--- config.mk ---
export PLATFORM = ihp-sg13g2
export DESIGN_NAME = io_uart_tx
export DESIGN_NICKNAME = d
export VERILOG_FILES = /design/src/rtl/io_uart_tx.sv
export SDC_FILE = /design/constraint.sdc
export NUM_CORES = 1
export LEC_CHECK = 0
export BUFFER_PORTS_ARGS = -buffer_cell sg13g2_buf_2
export CAP_MARGIN = 20
export CORE_ASPECT_RATIO = 0.6
export CORE_MARGIN = 24
export CORE_UTILIZATION = 57
export CTS_CLUSTER_DIAMETER = 150
export DETAILED_ROUTE_END_ITERATION = 10
export PLACE_DENSITY = 0.88
export SLEW_MARGIN = 20
export SYNTH_ARGS = -nofsm -noshare
export SYNTH_HDL_FRONTEND = slang
export SYNTH_SLANG_ARGS = --single-unit
--- constraint.sdc ---
create_clock -name clk -period 2.35 [get_ports clk]
set_input_delay 0.47 -clock clk [delete_from_list [all_inputs] [get_ports clk]]
set_output_delay 0.47 -clock clk [all_outputs]
set_load 0.02 [all_outputs]
--- src/rtl/io_uart_tx.sv ---
// io_uart_tx: memory-mapped 8N1 UART transmitter on the core IO bus.
//
// A small circular FIFO takes bytes that software writes to TXDATA. A
// serializer FSM drains the FIFO onto uart_tx. Every bit lasts DIVISOR+1
// clocks, and DIVISOR is latched at the start of each frame.
//
// Ports
//   clk           core clock; all state changes on the rising edge
//   reset         asynchronous, active-high; clears all state
//   io_addr       byte address; [7:2] selects the register
//   io_en/io_we   access strobe and write enable
//   io_data_write write data
//   io_data_read  read data, combinational from io_addr (io_en is ignored)
//   uart_tx       serial line, idle high, driven from a flop
//   irq_empty     registered; high when the FIFO is empty and the FSM is idle
//
// Registers (word offsets)
//   0x00 TXDATA  W: push [7:0]; reads as 0
//   0x04 STATUS  R: [0] full [1] empty [2] busy [3] overflow [7:4] count
//                W: any value clears overflow
//   0x08 DIVISOR R/W [15:0]
module io_uart_tx #(
  parameter int          FIFO_DEPTH = 4,
  parameter logic [15:0] DIV_RESET  = 16'd867
) (
  input  logic        clk,
  input  logic        reset,
  input  logic [7:0]  io_addr,
  input  logic        io_en,
  input  logic        io_we,
  input  logic [31:0] io_data_write,
  output logic [31:0] io_data_read,
  output logic        uart_tx,
  output logic        irq_empty
);

  localparam int PW = (FIFO_DEPTH > 1) ? $clog2(FIFO_DEPTH) : 1;
  localparam int CW = PW + 1;

  typedef enum logic [1:0] {IDLE, START, DATA, STOP} state_e;

  state_e         state_q;
  logic [7:0]     shift_q;
  logic [15:0]    per_q;     // DIVISOR latched for the current frame
  logic [15:0]    cnt_q;     // clocks elapsed in the current bit
  logic [2:0]     bit_q;
  logic           tx_q;
  logic           irq_q;
  logic [15:0]    div_q;
  logic           ovf_q;

  logic [7:0]     mem_q [FIFO_DEPTH];
  logic [PW-1:0]  wr_ptr_q, rd_ptr_q;
  logic [CW-1:0]  count_q, count_d;

  logic wr_txdata, wr_status, wr_div;
  logic fifo_empty, fifo_full, period_end, pop, push_ok, ovf_set, busy;
  logic [7:0] head;
  logic [3:0] count4;

  // Bits of the bus that no register uses.
  logic unused_bits;
  assign unused_bits = ^{io_addr[1:0], io_data_write[31:16]};

  assign wr_txdata  = io_en & io_we & (io_addr[7:2] == 6'd0);
  assign wr_status  = io_en & io_we & (io_addr[7:2] == 6'd1);
  assign wr_div     = io_en & io_we & (io_addr[7:2] == 6'd2);

  assign fifo_empty = (count_q == '0);
  assign fifo_full  = (count_q == CW'(FIFO_DEPTH));
  assign period_end = (cnt_q == per_q);
  assign busy       = (state_q != IDLE);
  assign head       = mem_q[rd_ptr_q];
  assign count4     = 4'(count_q);

  // A pop is gated by non-empty, so a push into an empty FIFO is never
  // cancelled by a pop in the same cycle.
  assign pop     = !fifo_empty && ((state_q == IDLE) || (state_q == STOP && period_end));
  // A pop frees a slot in the same cycle, so a push to a full FIFO that
  // coincides with a pop is accepted.
  assign push_ok = wr_txdata && (!fifo_full || pop);
  assign ovf_set = wr_txdata && fifo_full && !pop;

  always_comb begin
    count_d = count_q;
    case ({push_ok, pop})
      2'b10:   count_d = count_q + CW'(1);
      2'b01:   count_d = count_q - CW'(1);
      default: count_d = count_q;
    endcase
  end

  // FIFO storage has no reset. The reset pointers and count make it empty.
  always_ff @(posedge clk) begin
    if (push_ok) mem_q[wr_ptr_q] <= io_data_write[7:0];
  end

  always_ff @(posedge clk or posedge reset) begin
    if (reset) begin
      wr_ptr_q <= '0;
      rd_ptr_q <= '0;
      count_q  <= '0;
      ovf_q    <= 1'b0;
      div_q    <= DIV_RESET;
    end else begin
      if (push_ok) wr_ptr_q <= wr_ptr_q + PW'(1);
      if (pop)     rd_ptr_q <= rd_ptr_q + PW'(1);
      count_q <= count_d;
      if (wr_status)    ovf_q <= 1'b0;
      else if (ovf_set) ovf_q <= 1'b1;
      if (wr_div) div_q <= io_data_write[15:0];
    end
  end

  // Serializer. uart_tx and irq_empty are registered outputs of this FSM.
  always_ff @(posedge clk or posedge reset) begin
    if (reset) begin
      state_q <= IDLE;
      shift_q <= '0;
      per_q   <= '0;
      cnt_q   <= '0;
      bit_q   <= '0;
      tx_q    <= 1'b1;
      irq_q   <= 1'b1;
    end else begin
      irq_q <= fifo_empty && (state_q == IDLE);
      case (state_q)
        IDLE: begin
          tx_q <= 1'b1;
          if (pop) begin
            shift_q <= head;
            per_q   <= div_q;
            cnt_q   <= '0;
            tx_q    <= 1'b0;
            state_q <= START;
          end
        end
        START: begin
          if (period_end) begin
            cnt_q   <= '0;
            bit_q   <= '0;
            tx_q    <= shift_q[0];
            state_q <= DATA;
          end else begin
            cnt_q <= cnt_q + 16'd1;
          end
        end
        DATA: begin
          if (period_end) begin
            cnt_q <= '0;
            if (bit_q == 3'd7) begin
              tx_q    <= 1'b1;
              state_q <= STOP;
            end else begin
              bit_q   <= bit_q + 3'd1;
              shift_q <= {1'b0, shift_q[7:1]};
              tx_q    <= shift_q[1];
            end
          end else begin
            cnt_q <= cnt_q + 16'd1;
          end
        end
        STOP: begin
          if (period_end) begin
            cnt_q <= '0;
            if (pop) begin
              // Back-to-back frame: no idle gap after the stop bit.
              shift_q <= head;
              per_q   <= div_q;
              tx_q    <= 1'b0;
              state_q <= START;
            end else begin
              tx_q    <= 1'b1;
              state_q <= IDLE;
            end
          end else begin
            cnt_q <= cnt_q + 16'd1;
          end
        end
        default: begin
          tx_q    <= 1'b1;
          state_q <= IDLE;
        end
      endcase
    end
  end

  always_comb begin
    io_data_read = '0;
    case (io_addr[7:2])
      6'd1: io_data_read[7:0] = {count4, ovf_q, busy, fifo_empty, fifo_full};
      6'd2: io_data_read[15:0] = div_q;
      default: io_data_read = '0;
    endcase
  end

  assign uart_tx   = tx_q;
  assign irq_empty = irq_q;

endmodule

# == Yosys cells after proc, flatten, opt, wreduce, memory -nomap -nowiden ==
# Memories as Yosys holds them, arrays and structs flattened.
# Index checks and enable logic that the tools add are counted.
# classes
n_reduce_logical,26
magnitude_cmp,0
bitwise,4
n_addsub,6
multipliers,0
n_shift,0
div,0
n_eq_ne,16
muxes,35
# op_table
op,n
16-bit 2-to-1 mux,4
16-bit case mux with 2 select lines,2
8-bit 2-to-1 mux,5
8-bit case mux with 3 select lines,1
16-bit by 1-bit adder with 16-bit output (second input constant),1
16-bit equality test,1
8-bit case mux with 2 select lines,1
2-bit inequality test (second input constant),6
3-bit case mux with 2 select lines,2
1-bit 2-to-1 mux,10
2-bit 2-to-1 mux,5
2-bit nonzero test,5
3-bit 2-to-1 mux,3
2-bit case mux with 4 select lines,1
4-bit AND reduction,2
3-bit by 1-bit adder with 3-bit output (second input constant),2
2-bit equality test (second input constant),3
3-bit equality test (second input constant),2
6-bit by 1-bit equality test with 1-bit output (second input constant),1
6-bit by 2-bit equality test with 1-bit output (second input constant),1
1-bit logical AND,6
6-bit zero test,1
5-bit AND reduction,1
2-bit by 1-bit adder with 2-bit output (second input constant),2
other kinds (12),19
# totals
memories,1
romBits,0
input_bits,44
output_inout_bits,34
reg_bits,71
ram_bits,32
latchBits,0
elab_cells,100
# memory_table
memory,words,width,rd,rd_clocked_by_memory_dff,write_ports,line_no,text
mem_q,4,8,1,0,1,52,logic [7:0] mem_q [FIFO_DEPTH];

# == Depth between registers and ports, before layout ==
# logic_depth
depth_word,8
depth_mapped,9
depth_no_buf,6

# == Worst setup path before layout ==
# Ideal clock, no wire load.
# synth_path
path_type,input port to output port
start,input port io_addr[6]
end,output port io_data_read[0]
required_time_ps,1880
slack_ps,636
stages,4
n_path_buf,0
t_arrival_ps,1244
path_cell_list,or4_1 -> nor3_1 -> nand3_1 -> o21ai_1
# synth_via
elab_chain_cells,2
word_cells_on_any_way,3
classes_between,eq/ne (2); mux (1)
# synth_lines
element,line_no,text
"start, declared",28,"input logic [7:0] io_addr,"
6-bit by 2-bit equality test with 1-bit output or 6-bit by 1-bit equality test with 1-bit output (tied branches),190,case (io_addr[7:2])
8-bit case mux with 2 select lines *,190,
"end, declared",32,"output logic [31:0] io_data_read,"
# Every way passes the cells marked *; elsewhere a longest branch is shown, timed or not.

# == Worst setup path in the final report ==
# layout_path
start,register cnt_q[9]
end,memory mem_q[1][5]
# layout_via
elab_chain_cells,8
# layout_lines
element,line_no,text
"start, declared",45,logic [15:0] cnt_q;
"start signal, assigned",145,cnt_q <= cnt_q + 16'd1;
"start signal, assigned",160,cnt_q <= cnt_q + 16'd1;
"start signal, assigned",177,cnt_q <= cnt_q + 16'd1;
16-bit equality test,71,assign period_end = (cnt_q == per_q);
1-bit logical AND,78,assign pop = !fifo_empty && ((state_q == IDLE) || (state_q == STOP && period_end));
1-bit logical OR,78,
1-bit logical AND,78,
1-bit logical OR,81,assign push_ok = wr_txdata && (!fifo_full || pop);
1-bit logical AND,81,
1-bit 2-to-1 mux,95,if (push_ok) mem_q[wr_ptr_q] <= io_data_write[7:0];
1-bit 2-to-1 mux (not written as such),95,
"end, declared",52,
# Every way passes these cells.

==> flow_metrics.tcl <==
set metrics [dict create \
    drt_pass1_iterations 4 \
    synth_cell_types 34 \
    rsz0062_at_grt "no" \
    fill_cells 618 \
    fp.dieW_um 211 \
    drt_iter0_drc 188 \
    worst-path-buf-inv 1 \
    hold_class "register to register" \
    p_leak_uw 0.386 \
    reg2reg_to "mem_q[1][5]" \
    drv_slew 0 \
    nNetsFinal 596 \
    drv_fanout 1 \
    min_to "ovf_q" \
    peakVddDrop_mv 7.37 \
    worstSetupEndpointType "register" \
    clock_path_buffers 2 \
    synth_compound_area_share_pct 4.69 \
    wl_mm 16.4 \
    cap_violations 0 \
    numPortBuffers 43 \
    yosysWarnings 1 \
    rows 25 \
    violations "max-fanout violations" \
    netlist.area_leader.share_pct 55.3 \
    taps 0 \
    postRouteAntennaNets 0 \
    vias_per_cell 6.17 \
    whs_path_depth 2 \
    finalWeightedCongestion 0.515 \
    clk_pin_slew_worst_paths_ps 30 \
    period_share_pct 85.4 \
    synth_cells 448 \
    powerDensity_nw_per_um2 395 \
    finalWorstSetupSlack_ps 343 \
    synth-xor-area-share_pct 5.89 \
    yosys.area.top_type "dfrbpq_1" \
    synth_common_cells "dfrbpq_1 (103), mux2_1 (67), nand2_1 (31)" \
    antenna_found_initial 0 \
    die_y_um 146 \
    synth_seq_area_share_pct 55.3 \
    htreeDepth 4 \
    min_period_ps 2010 \
    synth_area_um2 9120 \
    root_buffer "buf_8" \
    required_ps 2530 \
    cp-start-kind "register" \
    critPathMaxStageDelay_ps 340 \
    ys.flop_type "dfrbpq_1" \
    status "finished with violations" \
    numCtsBuffers 17 \
    path_delay_family "simple AND/OR/NAND/NOR gates" \
    dp_hpwl_mm 12.9 \
    reg2reg_slack_ps 340 \
    synth.mux.area_fraction_pct 16.7 \
    worst-path-max-fanout 6 \
    cts_tree "built" \
    r2r_start "cnt_q[9]" \
    post_cts.repair.setup_buffers 0 \
    tns_ps 0 \
    grt_pass1_vias 3666 \
    grt_pass1_wl_mm 25.5 \
    clock_skew_ps 3.04 \
    fin_util_pct 68.6 \
    multi_input_area_um2 3600 \
    synth_area_leaders "dfrbpq_1 (55%), mux2_1 (13%), xnor2_1 (4.1%), mux4_1 (3.3%), nand2_1 (2.5%)" \
    fmaxAchievable_mhz 498 \
    ioPinCount 78 \
    synth_comb_area_leader "multiplexers" \
    clock_latency_ps 300 \
    grt_max_degree 17 \
    dieArea_um2 30800 \
    grtUsageTotal_pct 7.28 \
    report.power.total_uw 4180 \
    num_vias 3448 \
    r2r_cells 7 \
    diodes 0 \
    remaining_drc_errors 0 \
    finalHoldViolCount 0 \
    ff_latch_area_um2 5050 \
    post-place-ws_ps 267 \
    syn_avg_cell_area_um2 20.4 \
    wl_per_cell_um 29.3 \
    crit_chain "xnor2_1 > nand4_1 > nor4_2 > a22oi_1 > nor3_1 > buf_1 > mux2_1" \
    slew_headroom_pct 83.8 \
    synth_seq_cells 103 \
    synth.most_common_cell "dfrbpq_1" \
    drive_above_1_share_pct 11.4 \
    initial_core_util_pct 59.1 \
    arrival_ps 2190 \
    globalRoute.totalOverflow 0 \
    max_slew.worst_pin.slew_ps 406 \
    worst_path_max_delay_cell "nor4_2" \
    core_um2 15400 \
    finalSetupViolations 0 \
    hp-start "ovf_q" \
    clkSinkCount 103 \
    areaGrowthSynthToFinish_pct 16.0 \
    critPathKind "register to register" \
    cts_hold_buf 0 \
    synth-simple-area-share_pct 12.3 \
    ctsResizeCount 0 \
]
[state kept, by name (all words and copies together) (netlist names)]
| register | cells |
|---|---|
| uart_tx | 1 |
| irq_empty | 1 |
| cnt_q | 16 |
| wr_ptr_q | 2 |
| mem_q | 32 |
| ovf_q | 1 |
| shift_q | 8 |
| state_q | 2 |
| per_q | 16 |
| div_q | 16 |
| rd_ptr_q | 2 |
| bit_q | 3 |
| count_q | 3 |
[worst register-to-register path: cells and delay by family (launching register included)]
family / cells / stage delay (ps)
AND/OR/NAND/NOR: 3 / 800
AO/OA/AOI/OAI: 1 / 290
flip-flops: 1 / 250
buffers and inverters: 1 / 220
multiplexers: 1 / 200
XOR/XNOR: 1 / 130
[area by class of cell]
| class | count | area share (%) |
|---|---|---|
| Clock buffer | 17 | 7.09 |
| Tie cell | 48 | 3.29 |
| Multi-Input combinational cell | 281 | 34.1 |
| Inverter | 17 | 0.875 |
| Sequential cell | 103 | 47.7 |
| Clock inverter | 9 | 0.463 |
| Timing Repair Buffer | 84 | 6.50 |
[routing by layer]
| layer | routed length (µm) | global-route usage (%) |
|---|---|---|
| Metal5 | 0 | 0 |
| Metal4 | 529 | 0.214 |
| Metal3 | 7670 | 12.4 |
| Metal2 | 8210 | 17.1 |
[placed cells by master, fill, tap and decap left out, types with 11 or more instances in the layout]
cell	instances
buf_2	43
o21ai_1	24
nor2_1	30
and2_1	16
inv_1	26
xnor2_1	26
buf_16	16
dfrbpq_1	103
tiehi	32
buf_1	41
mux2_1	67
nand2_1	31
tielo	16
xor2_1	11
[metrics by stage]
stage,hold slack [ps],std cells,cell area [µm²]
2_1_floorplan,264,494,9450
3_3_place_gp,275,533,9780
3_5_place_dp,283,533,9780
4_1_cts,292,559,10600
5_1_grt,308,559,10600
6_report,295,559,10600
[kinds of logic (layout without fill, tap and decap cells)]
family,Yosys count,in the layout
other,2,48
buffers and inverters,62,127
muxes,75,75
xor gates and xnor gates,37,37
DFF,103,103
AOI/OAI and AO/OA,44,44
and+or+nand+nor,125,125
[report_power, final]
group	internal, µW	switching (µW)
Sequential	2440	53.1
Combinational	59.2	80.0
Clock	1030	511
[worst max-delay path by stage]
stage	end	cells after the start	slack (ps)	from
2_1_floorplan	bit_q[0]	1	430	reset
3_3_place_gp	mem_q[2][7]	8	360	io_addr[6]
3_5_place_dp	mem_q[1][3]	8	270	io_addr[6]
4_1_cts	mem_q[1][7]	7	330	cnt_q[9]
5_1_grt	mem_q[2][1]	7	110	cnt_q[9]
6_report	mem_q[1][5]	7	340	cnt_q[9]
(Power assumes the default switching activity.)
